**config.mk**
```make
export PLATFORM = ihp-sg13g2
export DESIGN_NAME = rca_serial_sub
export DESIGN_NICKNAME = d
export VERILOG_FILES = /design/src/rtl/rca_serial_sub.sv
export SDC_FILE = /design/constraint.sdc
export NUM_CORES = 1
export LEC_CHECK = 0
export ABC_AREA = 1
export BUFFER_PORTS_ARGS = -buffer_cell sg13g2_buf_4
export CAP_MARGIN = 20
export CORE_MARGIN = 25
export CORE_UTILIZATION = 40
export DETAILED_ROUTE_END_ITERATION = 10
export GPL_TIMING_DRIVEN = 0
export PLACE_DENSITY = 0.71
export SYNTH_ARGS = -nofsm -noshare
export SYNTH_HDL_FRONTEND = slang
export SYNTH_SLANG_ARGS = --single-unit
```
**constraint.sdc**
```tcl
create_clock -name clk -period 1 [get_ports clk]
set_input_delay 0.15 -clock clk [delete_from_list [all_inputs] [get_ports clk]]
set_output_delay 0.15 -clock clk [all_outputs]
set_load 0.01 [all_outputs]
```
**src/rtl/rca_serial_sub.sv**
```systemverilog
`default_nettype none
// ---------------------------------------------------------------------------
// rca_serial_sub : bit-serial ripple-borrow subtractor, {borrow,diff} = a-b-bin
// Revision 1.0 - initial release
// ---------------------------------------------------------------------------
module rca_serial_sub #(
  parameter int WIDTH = 4
) (
  input  logic             clk,
  input  logic             rst,
  input  logic             in_valid,
  output logic             in_ready,
  input  logic [WIDTH-1:0] a,
  input  logic [WIDTH-1:0] b,
  input  logic             bin,
  output logic             out_valid,
  input  logic             out_ready,
  output logic [WIDTH-1:0] diff,
  output logic             borrow,
  output logic             busy
);

  localparam int CW = $clog2(WIDTH);
  localparam logic [CW-1:0] LAST_CNT = CW'(WIDTH - 1);

  typedef enum logic [1:0] {
    IDLE  = 2'd0,
    SHIFT = 2'd1,
    DONE  = 2'd2
  } state_t;

  state_t           state;
  state_t           state_nx;
  logic [WIDTH-1:0] a_sh;
  logic [WIDTH-1:0] b_sh;
  logic [WIDTH-1:0] res_sh;
  logic             br;
  logic [CW-1:0]    cnt;

  logic             ai;
  logic             bi;
  logic             d;
  logic             br_nx;
  logic             last;

  always_comb begin
    ai    = a_sh[0];
    bi    = b_sh[0];
    d     = ai ^ bi ^ br;
    br_nx = (~ai & bi) | (~(ai ^ bi) & br);
    last  = (cnt == LAST_CNT);
  end

  always_comb begin
    state_nx = state;
    unique case (state)
      IDLE:    if (in_valid)  state_nx = SHIFT;
      SHIFT:   if (last)      state_nx = DONE;
      DONE:    if (out_ready) state_nx = IDLE;
      default:                state_nx = IDLE;
    endcase
  end

  always_ff @(posedge clk) begin
    if (rst) state <= IDLE;
    else     state <= state_nx;
  end

  always_ff @(posedge clk) begin
    if (rst) begin
      a_sh   <= '0;
      b_sh   <= '0;
      res_sh <= '0;
      br     <= 1'b0;
      cnt    <= '0;
      diff   <= '0;
      borrow <= 1'b0;
    end else begin
      case (state)
        IDLE: begin
          if (in_valid) begin
            a_sh <= a;
            b_sh <= b;
            br   <= bin;
            cnt  <= '0;
          end
        end
        SHIFT: begin
          // Result fills from the MSB side; after WIDTH shifts bit 0 is the first d.
          a_sh   <= a_sh >> 1;
          b_sh   <= b_sh >> 1;
          res_sh <= {d, res_sh[WIDTH-1:1]};
          br     <= br_nx;
          cnt    <= cnt + CW'(1);
          if (last) begin
            diff   <= {d, res_sh[WIDTH-1:1]};
            borrow <= br_nx;
          end
        end
        default: ;
      endcase
    end
  end

  assign in_ready  = (state == IDLE);
  assign out_valid = (state == DONE);
  assign busy      = (state != IDLE);

endmodule
`default_nettype wire
```
==> flow_metrics.py, run 1 <==
metrics = {
    "worst_setup_path": {
        "cp-end-kind": "flip-flop",
        "path_delay_family": "simple AND/OR/NAND/NOR gates",
        "path_class": "flip-flop to flip-flop",
        "cp.required_ps": 1080,
        "crit_slowest_cell": "dfrbpq_2",
        "worstPathArrival_ps": 1000,
        "crit_path_frequent_cell": "buf_2",
        "path_cells": "inv_4 > nand2_2 > buf_2 > buf_2 > nand2_1 > nand3_1 > nor2b_1",
        "crit_path_start_kind": "flip-flop",
        "path_max_fanout": 8,
        "critPathMaxStageDelay_ps": 220,
        "path_buf_inv": 3,
    },
    "timing": {
        "drv_fanout": 0,
        "setup_viol": 0,
        "finalClockSkew_ps": 5.249,
        "worstMarginPinSlew_ps": 206.3,
        "holdWs_ps": 109.2,
        "finalHoldViolCount": 0,
        "max-slew-margin-rel": 0.9177,
        "fin_crit_sh": 0.9212,
        "fin_ws_ps": 78.81,
        "rsz0062_at_grt": "false",
        "slew_viol_final": 0,
        "fmax_ghz": 1.086,
        "finalCriticalPeriod_ps": 921.2,
    },
    "logic_synthesis": {
        "ys_types": 17,
        "netlist_area_mm2": 0.001885,
        "synth_warnings": 1,
        "ys_seq_elements": 21,
        "yosysSeqAreaShare": 0.5457,
        "syn_inst": 126,
        "synth_area_per_cell_um2": 14.96,
    },
    "drt": {
        "routed-wl-metal4_um": 49,
        "wl_um": 3569,
        "ant_nets": 0,
        "drtIter0Drc": 27,
        "metal2_length_um": 2046,
        "highest_layer": "Metal4",
        "wl_per_cell_um": 19.72,
        "via_per_inst": 4.978,
        "drcViolationCount": 0,
        "dr.pass1.iters": 4,
        "metal3_length_um": 1472,
        "vias": 901,
    },
    "clock_tree": {
        "clk_pin_slew_ps": 70,
        "cts_tree": "built",
        "numCtsBuffers": 5,
        "clockBufferDepth": 2,
        "h-tree-depth": 2,
        "cts_root_buf": "buf_2",
        "clock-sinks": 21,
        "clock_latency_ps": 190,
    },
    "die": {
        "core.rowCount": 17,
        "tapCellCount": 0,
        "die_area_mm2": 0.01408,
        "start_util": 0.4304,
        "die_h_um": 118.7,
        "boundaryPins": 21,
        "core_area_mm2": 0.004380,
        "die_width_um": 118.7,
    },
    "layout": {
        "num_antenna_cells": 0,
        "drive_gt1_frac": 0.2155,
        "design_area_mm2": 0.002453,
        "fin_nets": 193,
        "area_growth_pct": 30.13,
    },
    "placed_design": {
        "post-place-ws_ps": -32.39,
        "port_buffers": 20,
        "placed_area_mm2": 0.002357,
        "gp_congestion": 0.5040,
        "dp_hpwl_um": 2850,
    },
    "grt": {
        "grt_pass1_vias": 951,
        "grt_max_degree": 9,
        "grt_pass1_wl_um": 5781,
        "grt_overflow": 0,
        "antenna_found_initial": 0,
        "grt_util_all_layers": 0.03783,
    },
    "pwr": {
        "ir_worst_vdd_v": 0.007009,
        "power_density_mw_per_mm2": 688.4,
        "leakage_nw": 131.6,
    },
    "outcome": {
        "status": "finished, final reports clean",
    },
    "worst_hold_path": {
        "min_path_type": "input port to flip-flop",
    },
    "run": {
        "cap_violations": 0,
    },
}
sequential cells by signal, indices dropped and copies added (netlist names):
signal  cells
a_sh        4
br          1
cnt         2
state       2
b_sh        4
diff        4
res_sh      3
borrow      1
repair_timing:
item | CTS | global route
hold buffers | 0 | 0
setup endpoints to repair | 6 | 14
pin swaps | 0 | 1
setup buffers | 0 | 2
gates resized for setup | 2 | 6
cells in the mapped netlist, drive strengths merged:
library cell  number  area (um2)
nand2             24       181.4
dfrbpq            21        1029
inv               14       81.65
o21ai             13       117.9
nor2              12       94.35
a21oi             11       99.79
nand3             11       99.79
nor2b             11       99.79
buf                3       25.40
a22oi              2       21.70
nor3               2       18.14
nand2b             1       9.072
tiehi              1       7.258
worst register-to-register path: stages, from the launching register on:
cell and delay (ps):
dfrbpq_2 220, inv_4 40, nand2_2 90, buf_2 110, buf_2 120, nand2_1 50
nand3_1 90, nor2b_1 90
cell usage in the layout (no fill, tap or decap):
cell | Yosys | final
a21oi_1 | 11 | 11
a22oi_1 | 2 | 2
buf_1 | 1 | 4
buf_2 | 2 | 10
buf_4 | 0 | 21
dfrbpq_1 | 21 | 19
dfrbpq_2 | 0 | 2
inv_1 | 13 | 16
inv_4 | 1 | 1
nand2_1 | 22 | 21
nand2_2 | 2 | 3
nand2b_1 | 1 | 1
nand3_1 | 11 | 11
nor2_1 | 10 | 10
nor2_2 | 2 | 2
nor2b_1 | 11 | 11
nor3_1 | 2 | 2
o21ai_1 | 13 | 13
tiehi | 1 | 21
through the flow:
stage	total power, W	util	TNS [ps]	cells
floorplan	0.001337	-	0	146
global placement	0.001399	0.5298	0	166
detailed placement	0.001411	0.5381	-75.25	171
CTS	0.001694	0.5530	0	179
global route	0.001762	0.5601	0	181
finish	0.001689	0.5601	0	181
where the power goes:
part	switching, W	internal, W	total [W]
registers	0.0000213	0.00119	0.00121
logic	0.000100	0.0000909	0.000191
clock network	0.000179	0.000109	0.000288
layer usage:
metal	track usage	up-vias
Metal2	0.1022	382
Metal1	-	512
Metal5	0	-
Metal4	0	0
Metal3	0.05483	7
final cells by class:
type                    instances  area, um2
fillers                       254       1927
multi-input cells              87      745.7
tie cells                      21      152.4
plain buffers                   3      25.40
repair buffers                 27      353.8
clock buffers                   5      45.36
inverters                      14      81.65
clock inverters                 3      16.33
flip-flops and latches         21       1032
cells by family (layout without fill, tap and decap cells):
family	count (synthesis)	in the layout	synth area share
buffers and inverters	17	52	0.05679
AOI/OAI and AO/OA	26	26	0.1270
and+or+nand+nor	61	61	0.2666
other	1	21	0.003850
DFF	21	21	0.5457
final timing paths:
kind / slack [ps] / cells past startpoint / start / end
worst max-delay path: 80 / 7 / state[1] / a_sh[0]
worst min-delay path: 110 / 2 / rst / state[0]
worst max register to register: 80 / 7 / state[1] / a_sh[0]
worst min register to register: 300 / 2 / res_sh[1] / res_sh[1]
Note: power is estimated with default switching activity, not from simulation.
==> inputs of run 2 (changes only) <==
- CORE_MARGIN: 25 -> 18
- CTS_BUF_LIST: unset -> sg13g2_buf_8 sg13g2_buf_16
==> run 2 against run 1 <==
  * Clock power is 110% higher
  * Design area is 2.3% higher
  * Combinational power is 2% lower
  * Die area is 22% lower
  * Largest power group unchanged
==> flow_metrics.py, run 2 (synthesized netlist as in run 1, its figures left out) <==
metrics = {
    "layout": {
        "area_growth_pct": 33.11,
        "design_area_mm2": 0.002509,
        "reg_top3": "a_sh x4, b_sh x4, diff x4",
        "mostFrequentLayoutCells": "nand2_1 (22), tiehi (21), buf_4 (20), dfrbpq_1 (19), inv_1 (16)",
        "fin_nets": 192,
        "drive_gt1_frac": 0.2111,
        "final_common_cell": "nand2_1",
        "num_antenna_cells": 0,
        "final_core_util": 0.5729,
    },
    "pwr": {
        "power_density_mw_per_mm2": 798.7,
        "switching_power_w": 0.0003395,
        "combPwrFrac": 0.093,
        "leakage_nw": 127.9,
        "p_int_w": 0.001665,
        "switching_share": 0.1694,
        "ir_worst_vdd_v": 0.01831,
        "p_seq_frac": 0.610,
        "clkPwrFrac": 0.297,
    },
    "clock_tree": {
        "clk_pin_slew_ps": 30,
        "clock-sinks": 21,
        "clockBufferDepth": 2,
        "h-tree-depth": 2,
        "cts_root_buf": "buf_8",
        "clock_latency_ps": 140,
        "numCtsBuffers": 5,
        "cts_tree": "built",
    },
    "timing": {
        "finalCriticalPeriod_ps": 914.1,
        "holdWs_ps": 171.5,
        "fmax_ghz": 1.094,
        "finalClockSkew_ps": 0.8119,
        "setup_viol": 0,
        "slew_viol_final": 0,
        "rsz0062_at_grt": "false",
        "max-slew-margin-rel": 0.9244,
        "worstMarginPinSlew_ps": 189.4,
        "fin_crit_sh": 0.9141,
        "tns_ps": 0,
        "drv_fanout": 0,
        "finalHoldViolCount": 0,
    },
    "worst_setup_path": {
        "crit_path_start_kind": "flip-flop",
        "path_class": "flip-flop to flip-flop",
        "crit_path_frequent_cell": "buf_2",
        "critPathMaxStageDelay_ps": 210,
        "worstPathArrival_ps": 940,
        "cp-end-kind": "flip-flop",
        "path_max_fanout": 8,
        "path_buf_inv": 3,
        "path_cells": "inv_4 > nand2_1 > nand2_2 > buf_2 > buf_2 > nand3_1 > nor2b_1",
        "path_delay_family": "simple AND/OR/NAND/NOR gates",
        "crit_slowest_cell": "dfrbpq_2",
        "cp.required_ps": 1030,
    },
    "run": {
        "cap_violations": 0,
    },
    "placed_design": {
        "port_buffers": 20,
        "dp_hpwl_um": 2722,
        "placed_area_mm2": 0.002357,
        "gp_congestion": 0.5032,
    },
    "drt": {
        "metal2_length_um": 2047,
        "metal3_length_um": 1379,
        "via_per_inst": 5.144,
        "wl_um": 3475,
        "vias": 926,
        "routed-wl-metal4_um": 34,
        "drtIter0Drc": 57,
        "ant_nets": 0,
        "drcViolationCount": 0,
        "dr.pass1.iters": 4,
        "wl_per_cell_um": 19.31,
    },
    "grt": {
        "grt_pass1_vias": 960,
        "grt_pass1_wl_um": 5853,
        "grt_util_all_layers": 0.05038,
        "grt_overflow": 0,
        "antenna_found_initial": 0,
        "grt_max_degree": 9,
    },
    "die": {
        "core.rowCount": 17,
        "boundaryPins": 21,
        "die_area_mm2": 0.01095,
        "die_width_um": 104.7,
        "start_util": 0.4304,
        "die_h_um": 104.7,
        "core_area_mm2": 0.004380,
        "tapCellCount": 0,
    },
    "outcome": {
        "status": "finished, final reports clean",
    },
    "worst_hold_path": {
        "min_path_type": "input port to flip-flop",
    },
}
run 2: power by group through the flow:
stage                     Combinational (W)  Sequential, W  Clock, W
after global routing               0.000210        0.00123  0.000652
after floorplan                    0.000113        0.00122         0
final                              0.000187        0.00122  0.000595
after detailed placement           0.000182        0.00123         0
after global placement             0.000170        0.00123         0
after CTS                          0.000184        0.00122  0.000606
run 2: worst register-to-register path: cells and delay by family, from the launching register on:
kind	cells	stage delay, ps
buffers and inverters	3	260
AND/OR/NAND/NOR	4	330
flip-flops	1	210
run 2: cell type report:
type	count	area, um2
Fill cell	261	1871
Timing Repair Buffer	26	341.1
Sequential cell	21	1032
Clock inverter	3	16.33
Multi-Input combinational cell	87	742.1
Inverter	14	81.65
Tie cell	21	152.4
Clock buffer	5	117.9
Buffer	3	25.40
run 2: what timing repair did:
item / CTS / global route
pin swaps: 0 / 1
endpoints found under the setup margin: 4 / 14
hold buffers: 0 / 0
setup buffers: 0 / 1
resized for setup: 2 / 4
run 2: routing by layer:
metal | part of all wire | GRT usage
Metal3 | 0.40 | 0.07138
Metal4 | 0.0098 | 0
Metal2 | 0.59 | 0.1390
Metal5 | 0.0040 | 0
run 2: path summary, 6_finish.rpt:
kind	end	from	cells after the start	slack (ps)
min reg2reg	res_sh[1]	res_sh[1]	2	290
max reg2reg	a_sh[2]	state[1]	7	90
min	state[1]	rst	2	170
max	a_sh[2]	state[1]	7	90
run 2: per-stage QoR:
stage                     instances  setup slack [ps]  total power, W
after floorplan                 146             221.5        0.001337
after CTS                       179             7.550        0.002011
final                           180             85.89        0.002004
after global routing            180             18.18        0.002089
after detailed placement        171            -32.99        0.001412
after global placement          166             84.76        0.001398
==> inputs of run 3 (changes only) <==
- CORE_ASPECT_RATIO: unset -> 1.25
- CORE_UTILIZATION: 40 -> 35
- PLACE_DENSITY: 0.71 -> 0.64
- SKIP_CTS_REPAIR_TIMING: unset -> 1
==> run 3 against run 2 <==
  * Die area grew 9.6%
  * Clock-buffer cell count is the same
  * Clock skew grew 0.57 ps
  * Global-route usage shrank 0.72 points
  * Utilization shrank 8.8 points
  * Routed wire length shrank 3.3%
  * Power grew 0.20%
  * Cell count is the same
  * Worst setup slack gained 11 ps
  * Sequential cell count is the same
  * Non-clock buffer count is the same
  * Critical path depth is the same
  * Critical endpoint is now a_sh[0]
==> flow_metrics.py, run 3 (synthesized netlist as in run 1, its figures left out) <==
metrics = {
    "pwr": {
        "power_density_mw_per_mm2": 799.2,
        "leakage_nw": 181.8,
        "p_total_w": 0.002008,
        "ir_worst_vdd_v": 0.009780,
    },
    "clock_tree": {
        "numCtsBuffers": 5,
        "cts_tree": "built",
        "clk_pin_slew_ps": 30,
        "cts_root_buf": "buf_8",
        "clockBufferDepth": 2,
        "h-tree-depth": 2,
        "clock-sinks": 21,
        "clock_latency_ps": 140,
    },
    "die": {
        "boundaryPins": 21,
        "die_width_um": 101.6,
        "core_area_mm2": 0.005182,
        "die_area_mm2": 0.01200,
        "core.rowCount": 21,
        "start_util": 0.3638,
        "die_h_um": 118.1,
        "tapCellCount": 0,
    },
    "drt": {
        "metal2_length_um": 2078,
        "metal3_length_um": 1245,
        "routed-wl-metal4_um": 38,
        "wl_per_cell_um": 18.68,
        "drcViolationCount": 0,
        "vias": 897,
        "dr.pass1.iters": 4,
        "ant_nets": 0,
        "wl_um": 3362,
        "drtIter0Drc": 28,
        "via_per_inst": 4.983,
    },
    "placed_design": {
        "dp_hpwl_um": 2665,
        "post-place-ws_ps": -25.33,
        "gp_congestion": 0.5218,
        "port_buffers": 20,
    },
    "timing": {
        "worstMarginPinSlew_ps": 196.2,
        "fmax_ghz": 1.107,
        "drv_fanout": 0,
        "finalClockSkew_ps": 1.382,
        "max-slew-margin-rel": 0.9217,
        "rsz0062_at_grt": "false",
        "finalCriticalPeriod_ps": 903.0,
        "fin_crit_sh": 0.9030,
        "slew_viol_final": 0,
        "fin_ws_ps": 96.99,
        "tns_ps": 0,
        "finalHoldViolCount": 0,
        "setup_viol": 0,
    },
    "worst_hold_path": {
        "min-delay-start": "rst",
        "min_path_type": "input port to flip-flop",
        "whs_path_depth": 2,
        "hold_end": "state[1]",
    },
    "worst_setup_path": {
        "cp.required_ps": 1030,
        "path_max_fanout": 8,
        "worstPathArrival_ps": 930,
        "r2r_start": "state[1]",
        "regToRegEndpoint": "a_sh[0]",
        "crit_slowest_cell": "dfrbpq_2",
        "cp-end-kind": "flip-flop",
        "path_class": "flip-flop to flip-flop",
        "crit_path_start_kind": "flip-flop",
        "r2r_slack_ps": 100,
        "path_cells": "inv_4 > nand2_2 > buf_2 > buf_2 > nand2_1 > nand3_1 > nor2b_1",
        "critPathMaxStageDelay_ps": 210,
        "crit_path_frequent_cell": "buf_2",
        "r2r_cells": 7,
    },
    "layout": {
        "area_growth_pct": 33.30,
        "reg_top3": "a_sh x4, b_sh x4, diff x4",
        "final_common_cell": "nand2_1",
        "mostFrequentLayoutCells": "nand2_1 (22), tiehi (21), buf_4 (21), dfrbpq_1 (19), inv_1 (16)",
        "regArea_mm2": 0.001032,
        "n_fill_cell": 309,
        "multiInputGateArea_um2": 742.1,
        "fin_nets": 192,
        "drive_gt1_frac": 0.2056,
        "num_antenna_cells": 0,
    },
    "grt": {
        "grt_util_all_layers": 0.04313,
        "grt_pass1_vias": 955,
        "grt_overflow": 0,
        "grt_max_degree": 9,
        "antenna_found_initial": 0,
        "grt_pass1_wl_um": 5587,
    },
    "run": {
        "cap_violations": 0,
    },
    "outcome": {
        "status": "finished, final reports clean",
    },
}
run 3: layout make-up:
| class | instances | area share |
|---|---|---|
| inverter | 14 | 0.03249 |
| sequential | 21 | 0.4108 |
| multi-input combinational | 87 | 0.2953 |
| timing repair buffer | 26 | 0.1372 |
| buffer | 3 | 0.01011 |
| clock inverter | 3 | 0.006498 |
| tie | 21 | 0.06065 |
| clock buffer | 5 | 0.04693 |
run 3: critical path: cells and delay by family, from the launching register on:
| family | cells | cell delay [ps] |
|---|---|---|
| buffers and inverters | 3 | 270 |
| DFF | 1 | 210 |
| and+or+nand+nor | 4 | 300 |
run 3: per-layer routing:
metal | GRT usage | up-vias | share of wire
Metal1 | - | 510 | -
Metal2 | 0.1277 | 380 | 0.62
Metal3 | 0.05559 | 7 | 0.37
Metal4 | 0 | 0 | 0.011
Metal5 | 0 | - | 0
run 3: worst max path at each step:
| stage | startpoint | to | slack [ps] | cells past startpoint |
|---|---|---|---|---|
| after floorplan | state[0] | diff[3] | 220 | 5 |
| after global placement | state[0] | diff[2] | 80 | 5 |
| after detailed placement | state[0] | a_sh[2] | -30 | 6 |
| after CTS | state[0] | a_sh[2] | -30 | 6 |
| after global routing | state[1] | diff[3] | 10 | 7 |
| final | state[1] | a_sh[0] | 100 | 7 |
run 3: metrics by stage:
stage                     area (um2)  cells  hold WS (ps)  utilization
after global routing            2513    180         164.5       0.4849
final                           2513    180         166.3       0.4849
after detailed placement        2357    171         285.6       0.4548
after floorplan                 2030    146         202.7            -
after CTS                       2491    179         162.0       0.4807
after global placement          2321    166         281.4       0.4478
run 3: power breakdown:
part | total [W] | internal, W | switching, W
Sequential | 0.00122 | 0.00120 | 0.0000222
Combinational | 0.000185 | 0.0000887 | 0.0000967
Clock | 0.000601 | 0.000377 | 0.000224
